<file path="config.mk">
export PLATFORM = ihp-sg13g2
export DESIGN_NAME = uart_status_irq_ctrl
export DESIGN_NICKNAME = d
export VERILOG_FILES = /design/src/rtl/uart_status_irq_ctrl.sv
export SDC_FILE = /design/constraint.sdc
export NUM_CORES = 1
export LEC_CHECK = 0
export ABC_AREA = 0
export BUFFER_PORTS_ARGS = -buffer_cell sg13g2_buf_2
export CAP_MARGIN = 20
export CORE_AREA = 30 30 93 96
export CTS_CLUSTER_SIZE = 8
export DETAILED_ROUTE_END_ITERATION = 10
export DIE_AREA = 0 0 123 126
export PLACE_DENSITY = 0.49
export SLEW_MARGIN = 25
export SYNTH_ARGS = -nofsm -noshare
export SYNTH_HDL_FRONTEND = slang
export SYNTH_SLANG_ARGS = --single-unit
</file>
<file path="constraint.sdc">
create_clock -name clk_i -period 0.8 [get_ports clk_i]
set_input_delay 0.08 -clock clk_i [delete_from_list [all_inputs] [get_ports clk_i]]
set_output_delay 0.08 -clock clk_i [all_outputs]
set_load 0.01 [all_outputs]
</file>
<file path="src/rtl/uart_status_irq_ctrl.sv">
// Status/interrupt register bank for NUM_CH UART-style channels: live mirror, sticky events, overrun, mask, irq.
// Optional irq re-assert holdoff FSM enabled by defining UART_STATUS_IRQ_HOLDOFF_EN.
module uart_status_irq_ctrl #(
   parameter int unsigned NUM_CH         = 2,
   parameter int unsigned HOLDOFF_CYCLES = 16
) (
   input  logic              clk_i,
   input  logic              rst_i,
   input  logic [NUM_CH-1:0] active_i,
   input  logic [NUM_CH-1:0] done_i,
   input  logic              clear_flags_i,
   input  logic [1:0]        addr_i,
   input  logic              wr_en_i,
   input  logic [7:0]        wdata_i,
   input  logic              rd_en_i,
   output logic [7:0]        rdata_o,
   output logic              irq_o
);

   localparam int unsigned W = 8;
   localparam logic [1:0] ADDR_STATUS  = 2'd0;
   localparam logic [1:0] ADDR_EVENT   = 2'd1;
   localparam logic [1:0] ADDR_MASK    = 2'd2;
   localparam logic [1:0] ADDR_OVERRUN = 2'd3;

   logic [NUM_CH-1:0] live_q, live_d;
   logic [NUM_CH-1:0] event_q, event_d;
   logic [NUM_CH-1:0] overrun_q, overrun_d;
   logic [NUM_CH-1:0] mask_q, mask_d;
   logic [W-1:0]      rdata_q, rdata_d;
   logic              irq_q, irq_d;
   logic [NUM_CH-1:0] w1c_evt, w1c_ovr, ovr_set;
   logic              pending;

   // Upper wdata bits are not stored; parameter folded in to keep it referenced in every build.
   logic unused_bits;
   assign unused_bits = ^{wdata_i, 8'(HOLDOFF_CYCLES)};

   always_comb begin
      w1c_evt = (wr_en_i && addr_i == ADDR_EVENT)   ? wdata_i[NUM_CH-1:0] : '0;
      w1c_ovr = (wr_en_i && addr_i == ADDR_OVERRUN) ? wdata_i[NUM_CH-1:0] : '0;
      ovr_set = done_i & event_q & ~w1c_evt;
      pending = |(event_q & mask_q);

      live_d    = clear_flags_i ? '0 : active_i;
      // A done pulse beats a same-cycle W1C so no event is lost.
      event_d   = clear_flags_i ? '0 : (done_i | (event_q & ~w1c_evt));
      overrun_d = clear_flags_i ? '0 : (ovr_set | (overrun_q & ~w1c_ovr));
      mask_d    = (wr_en_i && addr_i == ADDR_MASK) ? wdata_i[NUM_CH-1:0] : mask_q;

      rdata_d = rdata_q;
      if (rd_en_i) begin
         unique case (addr_i)
            ADDR_STATUS:  rdata_d = W'(live_q);
            ADDR_EVENT:   rdata_d = W'(event_q);
            ADDR_MASK:    rdata_d = W'(mask_q);
            ADDR_OVERRUN: rdata_d = W'(overrun_q);
            default:      rdata_d = '0;
         endcase
      end
   end

   always_ff @(posedge clk_i or posedge rst_i) begin
      if (rst_i) begin
         live_q    <= '0;
         event_q   <= '0;
         overrun_q <= '0;
         mask_q    <= '1;
         rdata_q   <= '0;
      end else begin
         live_q    <= live_d;
         event_q   <= event_d;
         overrun_q <= overrun_d;
         mask_q    <= mask_d;
         rdata_q   <= rdata_d;
      end
   end

`ifdef UART_STATUS_IRQ_HOLDOFF_EN
   localparam int unsigned CNT_W = 8;
   localparam logic [CNT_W-1:0] HOLD_LOAD = CNT_W'(HOLDOFF_CYCLES - 1);

   typedef enum logic [1:0] {
      ST_IDLE   = 2'd0,
      ST_ASSERT = 2'd1,
      ST_HOLD   = 2'd2
   } irq_state_e;

   irq_state_e       state_q, state_d;
   logic [CNT_W-1:0] cnt_q, cnt_d;

   always_ff @(posedge clk_i or posedge rst_i) begin
      if (rst_i) begin
         state_q <= ST_IDLE;
         cnt_q   <= '0;
      end else begin
         state_q <= state_d;
         cnt_q   <= cnt_d;
      end
   end

   // irq register follows the next state so assertion latency matches the plain path.
   always_comb begin
      state_d = state_q;
      cnt_d   = cnt_q;
      if (clear_flags_i) begin
         state_d = ST_IDLE;
         cnt_d   = '0;
      end else begin
         unique case (state_q)
            ST_IDLE: if (pending) state_d = ST_ASSERT;
            ST_ASSERT: begin
               if (!pending) begin
                  state_d = ST_HOLD;
                  cnt_d   = HOLD_LOAD;
               end
            end
            ST_HOLD: begin
               if (cnt_q == '0) state_d = pending ? ST_ASSERT : ST_IDLE;
               else             cnt_d   = cnt_q - CNT_W'(1);
            end
            default: begin
               state_d = ST_IDLE;
               cnt_d   = '0;
            end
         endcase
      end
      irq_d = (state_d == ST_ASSERT);
   end
`else
   always_comb begin
      irq_d = pending;
   end
`endif

   always_ff @(posedge clk_i or posedge rst_i) begin
      if (rst_i) irq_q <= 1'b0;
      else       irq_q <= irq_d;
   end

   assign rdata_o = rdata_q;
   assign irq_o   = irq_q;

endmodule

</file>
==> results.txt, run 1 <==
The number of antenna violations at the first check in global routing is 0. The analysis attributes to cell leakage a power of 177 nW. For this run, the slowest stage of the critical path takes 0.21 ns.

The detailed router finished its first iteration with 34 violations. Summed over all layers, the global routing overflow is 0. The dominant cell type by area after synthesis was sg13g2_dfrbpq_1. Of the cells placed in the final design, the portion with a size suffix greater than 1 is 27.2%. The most frequent cell after synthesis was sg13g2_dfrbpq_1. The run finished with clean final reports.

In this run the worst hold path is classified as in -> reg. The most numerous cell type found on the critical path is sg13g2_o21ai_1. The synthesis warning total came out at 1. TritonCTS built the clock tree. The worst reg-to-reg setup slack came out at 0.19 ns.

Adding up every negative setup slack in the final design gives 0 ns. The largest individual stage delay along the critical path comes from the cell sg13g2_dfrbpq_1. Data on the critical path arrives at its endpoint at 0.65 ns. The number of clock sinks was 11.

By count the netlist is led by sg13g2_dfrbpq_1, sg13g2_o21ai_1, sg13g2_nor2b_1, sg13g2_buf_1, sg13g2_inv_1. The worst setup path is captured at a flop. Compared with the post-synthesis result, the final layout area differs by 14.1%. For the count of final max-slew check failures, the log shows 0. The via density per instance is 5.17, and the count of input and output buffers is 15.

The number of H-tree branching levels is 1. Normalized max-slew margin: 93.3%. Predominant post-synthesis flop cell: sg13g2_dfrbpq_1. Setup repair after global routing left no endpoint under its margin. The HPWL reported at the end of detailed placement was 1710 um; the initial standard-cell utilization of the core was 25.9%.

The die span in y came out at 126 um. The number of core rows was 17; the routed length per placed instance was 25.4 um. The die covers 0.0155 mm2.

Counting the buffers created by CTS gives 3. The sum of internal, switching and leakage power was 1.16 mW; the global-route usage over all layers was 2.00%. For the core area, the log shows 0.00401 mm2.

The layout has 294 filler cells. The logs give 539 um2 for the combined flip-flop and latch cell area and 419 for the via count. The area of the mapped netlist was 0.00104 mm2. The tools report the count of inserted antenna diode cells as 0.

Setup violations remaining at the end of the flow were counted as 0. The category of the most critical setup path is reg -> reg. Final count of hold timing violations: 0. For the pin count of the biggest net entering global routing, the log shows 9.

Final critical-path required period: 0.609 ns. The number of tapcells was 0. Dividing total power by cell area gives a power density of 978 mW/mm2.

The endpoint required time on the critical path is 0.84 ns, and the multi-input logic area is 372 um2. The tools report the startpoint class of the critical path as a flop. The run gives 62 as the synthesized instance count.

For the deepest clock path buffer count, the log shows 2. The logs give 0.00540 ns for the clock tree skew after final layout and 0 for the number of maximum-capacitance constraint violations. After detailed routing, the number of remaining DRC violations is 0. The number of max-fanout violations in the final report is 0, and the flip-flop and latch count after synthesis is 11.

The path depth of the worst reg2reg path works out to 3. The worst hold path was traced through 2 stages. Walking the worst path, the cells encountered are nor2b_1 -> o21ai_1 -> o21ai_1. The startpoint identified for the worst hold timing path is wdata_i[0].

The via count of the first global-routing pass was 464. The count of antenna-violating nets left after detailed routing is 0, and the die outline width is 123 um. For hold timing, the worst endpoint is mask_q[0].

The first global-routing pass estimated 3180 um of wire. The critical register-to-register path endpoint is overrun_q[1]. 28 I/O pins were placed. Buffers added to address setup during post-CTS repair amount to 0.

By area the synthesized netlist is led by sg13g2_dfrbpq_1, sg13g2_o21ai_1, sg13g2_nor2b_1. The tree is rooted in a sg13g2_buf_2. For the worst-skew pair, the clock arrives at the later sink with an insertion delay of 0.16 ns. Gates resized during post-CTS repair numbered 0. The transition time at the pin with the least slew margin was 0.168 ns; the final weighted congestion in routability-driven placement was 0.515. For the maximum achievable frequency, the log shows 1640 MHz. Averaged over all synthesized cells, the footprint is 16.8 um2.

The period utilization is 76.1%. Worst reg2reg path startpoint: event_q[1]. The number of distinct library cells after synthesis is 14, and the total of hold buffers inserted after clock tree synthesis is 0.

After the last flow step, the layout net total stands at 101. VDD sags by at most 6.85 mV. Summing the sequential cell areas from Yosys gives 51.8% of the chip area.

For this run, the detailed router's first-pass iteration total came to 4. Of all nets on the critical path, the largest fanout is 3. Clock-pin slew was measured on the worst setup and hold paths at 0.07 ns.

The total detailed-routing wirelength was 2050 um; the area share of the largest cell type after synthesis was 51.8%.
cells in the final DEF, fill, tap and decap left out:
| cell | count |
|---|---|
| sg13g2_buf_1 | 1 |
| sg13g2_buf_2 | 18 |
| sg13g2_buf_8 | 1 |
| sg13g2_dfrbpq_1 | 11 |
| sg13g2_inv_1 | 7 |
| sg13g2_mux2_2 | 2 |
| sg13g2_nand2_1 | 3 |
| sg13g2_nand2b_1 | 3 |
| sg13g2_nand3_1 | 5 |
| sg13g2_nand3b_1 | 4 |
| sg13g2_nand4_1 | 2 |
| sg13g2_nor2b_1 | 7 |
| sg13g2_o21ai_1 | 10 |
| sg13g2_or2_2 | 1 |
| sg13g2_tielo | 6 |
area by class of cell:
type                    instances  share of cell area [%]
multi-input cells              37                    31.3
clock inverters                 1                   0.459
tie cells                       6                    3.67
inverters                       6                    2.75
flip-flops and latches         11                    45.4
clock buffers                   3                    2.29
repair buffers                 17                    14.1
stage by stage:
stage          instances  utilization (%)  hold slack, ns  worst slack (ns)  cell area (um2)
5_1_grt               81             29.6          0.0450             0.127             1190
3_3_place_gp          77             28.8           0.236             0.118             1150
2_1_floorplan         67                -           0.133             0.238             1080
6_report              81             29.6          0.0610             0.191             1190
4_1_cts               81             29.6          0.0560             0.185             1190
3_5_place_dp          77             28.8           0.236             0.136             1150
registers in the layout, summed over array words and instances, names as in the netlist:
name	count
live_q	2
mask_q	2
overrun_q	2
event_q	2
irq_o	1
rdata_o	2
power breakdown:
part	total [mW]	internal, mW	switching, mW
logic	0.142	0.0736	0.0680
clock network	0.194	0.0788	0.115
registers	0.824	0.806	0.0181
total	1.16	0.959	0.202
logic make-up (layout without fill, tap and decap cells):
group	after synthesis	in the layout	share of synthesized area [%]
DFF	11	11	51.8
other	1	6	0.698
buffers and inverters	13	27	11.7
muxes	2	2	3.84
and+or+nand+nor	25	25	23.2
AOI/OAI and AO/OA	10	10	8.73
critical path, delay by kind of cell (launching register included):
kind | cells | cell delay, ns
flops | 1 | 0.21
compound gates | 2 | 0.17
simple gates | 1 | 0.11
routing by layer:
metal	vias up	routed length [um]	track usage, %
Metal1	240	-	-
Metal2	179	984	4.21
Metal3	0	1070	3.80
Metal4	0	0	0
Metal5	-	0	0
how the worst max path moves through the flow:
stage | from | endpoint | slack [ns] | cells past startpoint
2_1_floorplan | addr_i[1] | overrun_q[0] | 0.24 | 4
3_3_place_gp | addr_i[1] | overrun_q[0] | 0.12 | 4
3_5_place_dp | addr_i[1] | rdata_o[0] | 0.14 | 5
6_report | event_q[1] | overrun_q[1] | 0.19 | 3
5_1_grt | event_q[0] | overrun_q[0] | 0.13 | 3
4_1_cts | event_q[1] | overrun_q[1] | 0.18 | 3
Power figures use the tool's default switching activity.
==> run 2, diff against run 1 <==
--- a/config.mk
+++ b/config.mk
@@ -5,14 +5,14 @@
 export SDC_FILE = /design/constraint.sdc
 export NUM_CORES = 1
 export LEC_CHECK = 0
-export ABC_AREA = 0
+export ABC_AREA = 1
 export BUFFER_PORTS_ARGS = -buffer_cell sg13g2_buf_2
 export CAP_MARGIN = 20
 export CORE_AREA = 30 30 93 96
 export CTS_CLUSTER_SIZE = 8
 export DETAILED_ROUTE_END_ITERATION = 10
 export DIE_AREA = 0 0 123 126
-export PLACE_DENSITY = 0.49
+export PLACE_DENSITY = 0.46
 export SLEW_MARGIN = 25
 export SYNTH_ARGS = -nofsm -noshare
 export SYNTH_HDL_FRONTEND = slang
==> run 2 against run 1 <==
Effect of this change: routed wire length is the same; non-clock buffer count shrank 1; critical path type unchanged; count of clock-buffer cells in the layout is the same; sequential cell count is the same; highest routed layer is now Metal4; critical endpoint is now rdata_o[0].
==> results.txt, run 2 <==
The biggest fanout along the worst timing path is 4 (+1). By area, the combinational part of the netlist is dominated by simple AND/OR/NAND/NOR gates. The final critical-path required period was 0.588 ns (-0.0210 ns); the number of maximum-capacitance constraint violations was 0 (unchanged). Part of the Yosys area used for sequential elements: 54.0% (+2.2 points). STA classifies the critical path endpoint as a flop. The total CTS buffers was 3 (unchanged); the final standard cell utilization of the core was 29.5% (-0.091 points).

The via density per instance works out to 5.00 (-3.3%). The number of max-fanout violations in the final report came out at 0 (unchanged). The logs give 198 uW (-1.8%) for the net switching power and 106 (+5.0%) for the number of nets in the layout. The run gives 14 (unchanged) as the number of distinct library cells after synthesis. The switching share of power was 17.5% (+0.16 points); the routed length per placed instance was 23.9 um (-5.8%).

The number of DRC violations after detailed routing is 0 (unchanged), and the fraction of final layout cells with drive strength greater than 1 is 27.9% (+0.75 points). The worst setup slack after layout is 0.212 ns (+0.0210 ns). In the layout the commonest cells are sg13g2_buf_2, sg13g2_nand3_1, sg13g2_dfrbpq_1.

The number of iterations in the first detailed-routing pass was 4 (unchanged); the die outline width was 123 um (unchanged). The run gives 0.526 (+2.2%) as the final weighted congestion in routability-driven placement. The tools report the number of post-CTS setup repair buffers as 0 (unchanged).

The logs give 17 (-50%) for the violation count after the first detailed-routing iteration and 998 um2 (-4.0%) for the area of the mapped netlist. The global-route usage over all layers was 1.96% (-0.039 points). The library cell used most frequently in the layout, excluding fill and tap cells, is sg13g2_buf_2. STA classifies the critical path startpoint as a flop.

The HPWL reported at the end of detailed placement was 1820 um (+5.9%). The pin count of the biggest net entering global routing was 8 (-1). The relative contribution of the clock network to total power is 16.8% (about the same). By area the synthesized netlist is led by sg13g2_dfrbpq_1, sg13g2_nand3_1, sg13g2_a21oi_1.

The number of core rows is 17 (unchanged). The data arrival time at the worst-slack endpoint was 0.64 ns (about the same). For the total detailed-routing wirelength, the log shows 2050 um (unchanged). The number of failing setup endpoints in the final timing report was 0 (unchanged).

For the post-cts resize count, the log shows 0 (unchanged). The category of the most critical setup path is reg -> reg. The logs give 11.1% (-1.1 points) for the combinational share of power and 67 (+8.1%) for the synthesized instance count. The relative contribution of sequential cells to total power was 72.1% (+1.1 points).

The die area was 0.0155 mm2 (unchanged). The complex-gate fraction of the synthesized area came out at 11.8% (+3.1 points). The first-pass GRT wire length came out at 3140 um (-1.4%). The clock slew seen by the registers of the worst setup and hold paths is 0.06 ns (about the same), and the maximum vdd ir drop is 4.17 mV (-39%). The logs give 0 (unchanged) for the count of inserted antenna diode cells and 0.0579 ns (-0.00305 ns) for the worst-case hold slack. The setup slack after placement is 0.143 ns (+0.00739 ns). In this run the clock root is driven by a sg13g2_buf_2.

The logs give 0.00133 ns (-0.00407 ns) for the clock tree skew after final layout and 0 (unchanged) for the number of antenna violations at the first check in global routing. The simple logic cell fraction of the synthesized area was 22.4% (-0.85 points). The run gives 1 (unchanged) as the synthesis warning total. The most repeated library cell on the critical path was sg13g2_nand3_1. Setup repair after global routing left no endpoint under its margin. The logs give 477 (+2.8%) for the via count of the first global-routing pass and 2 (unchanged) for the deepest clock path buffer count. The leakage component of the power came out at 179 nW (+1.4%). The synthesized design spends more area on one cell type than any other, namely sg13g2_dfrbpq_1. The synthesized area divided by synthesized cell count was 14.9 um2 (-11%); the total I/O pin count was 28 (unchanged). The logs give 0.85 ns (about the same) for the endpoint required time on the critical path and 931 uW (-2.8%) for the internal power of the cells. The die span in y was 126 um (unchanged); the number of buffers and inverters on the critical path was 0 (unchanged).

The via count is 430 (+2.6%), and the count of input and output buffers is 15 (unchanged). The final count of hold timing violations came out at 0 (unchanged). For the core area, the log shows 0.00401 mm2 (unchanged).

The count of antenna-violating nets left after detailed routing is 0 (unchanged), and the clock insertion delay at the later pin of the skew report is 0.16 ns (about the same). The tools report the count of final max-slew check failures as 0 (unchanged). The class of the worst hold path is in -> reg.

The normalized max-slew margin came out at 94.3% (+1.0 points). The run finished with clean final reports. The layout overhead on the synthesized area works out to 18.5%. Global-route congestion overflow total: 0 (unchanged). The flip-flop and latch count after synthesis is 11 (unchanged), and the post-synthesis share of cell area spent on xor and xnor gates is 0% (unchanged).

The period utilization is 73.5% (-2.6 points). Transition time at the pin with the least slew margin: 0.142 ns (-0.0263 ns). TritonCTS built the clock tree. The number of clock sinks is 11 (unchanged). The most common cell in the synthesized netlist is sg13g2_nand3_1. The signal on the critical path passes through nand3_1 -> nand3_1 -> nor2b_1 -> a21oi_1.

Critical-path cell with the highest stage delay: sg13g2_dfrbpq_1. The post-synthesis mux area share came out at 0% (-3.8 points). The cell family contributing the most delay on the critical path is flip-flops. Highest cell delay on the worst timing path: 0.23 ns (+0.02 ns). The power per standard cell area is 955 mW/mm2 (-2.4%), and the maximum achievable frequency is 1700 MHz (+3.6%).

The number of tapcells came out at 0 (unchanged). In the synthesized netlist the dominant register cell turns out to be sg13g2_dfrbpq_1. The area share of the largest cell type after synthesis was 54.0% (+2.2 points). The logs give 1 (unchanged) for the number of H-tree branching levels and 0 ns (unchanged) for the post-route setup TNS. The initial standard-cell utilization of the core was 24.9% (-1.0 points). Counting instances in the post-synthesis netlist gives the leading cell types as sg13g2_nand3_1, sg13g2_dfrbpq_1, sg13g2_inv_1, sg13g2_a21oi_1, sg13g2_buf_1. The tools report the total of hold buffers inserted after clock tree synthesis as 0 (unchanged).
==> run 2: layer usage <==
layer	wire length (um)	part of all wire [%]	vias up	GRT usage, %
Metal5	0	0	-	0
Metal4	9	0.44	0	0
Metal3	975	47	6	3.49
Metal2	1070	52	172	4.45
Metal1	-	-	252	-
==> run 2: layout make-up <==
class / count / area [um2]
fill: 284 / 2830
multi-input combinational: 38 / 341
sequential: 11 / 539
inverter: 11 / 67.1
timing repair buffer: 16 / 160
tie: 6 / 43.5
clock inverter: 1 / 5.44
clock buffer: 3 / 27.2
==> run 2: worst register-to-register path, stage delays in order (launching register included) <==
cell	delay (ns)
sg13g2_dfrbpq_1	0.23
sg13g2_nand3_1	0.10
sg13g2_nand3_1	0.06
sg13g2_nor2b_1	0.04
sg13g2_a21oi_1	0.05
==> run 2: final timing paths <==
| path | cells past startpoint | slack (ns) | endpoint | startpoint |
|---|---|---|---|---|
| max | 4 | 0.21 | rdata_o[0] | event_q[0] |
| min reg2reg | 2 | 0.30 | rdata_o[1] | rdata_o[1] |
| min | 2 | 0.06 | live_q[0] | active_i[0] |
| max in group asynchronous | 3 | 0.46 | rdata_o[1] | rst_i |
| max reg2reg | 4 | 0.21 | rdata_o[0] | event_q[0] |
| min in group asynchronous | 2 | 0.22 | overrun_q[1] | rst_i |
==> run 2: cells by family after synthesis <==
kind of cell    Yosys count
other cells               1
simple gates             25
compound gates           13
buf+inv                  17
flops                    11
==> run 2: per-stage QoR <==
| stage | std cells | power [mW] | instance area [um2] |
|---|---|---|---|
| 3_3_place_gp | 82 | 0.953 | 1150 |
| 4_1_cts | 86 | 1.14 | 1180 |
| 2_1_floorplan | 72 | 0.892 | 1030 |
| 3_5_place_dp | 82 | 0.954 | 1150 |
| 6_report | 86 | 1.13 | 1180 |
| 5_1_grt | 86 | 1.18 | 1180 |
==> run 2: power groups by stage <==
stage	sequential, mW	clock (mW)	combinational [mW]
5_1_grt	0.818	0.218	0.144
3_5_place_dp	0.827	0	0.126
4_1_cts	0.815	0.197	0.127
6_report	0.814	0.190	0.126
2_1_floorplan	0.826	0	0.0659
3_3_place_gp	0.827	0	0.126
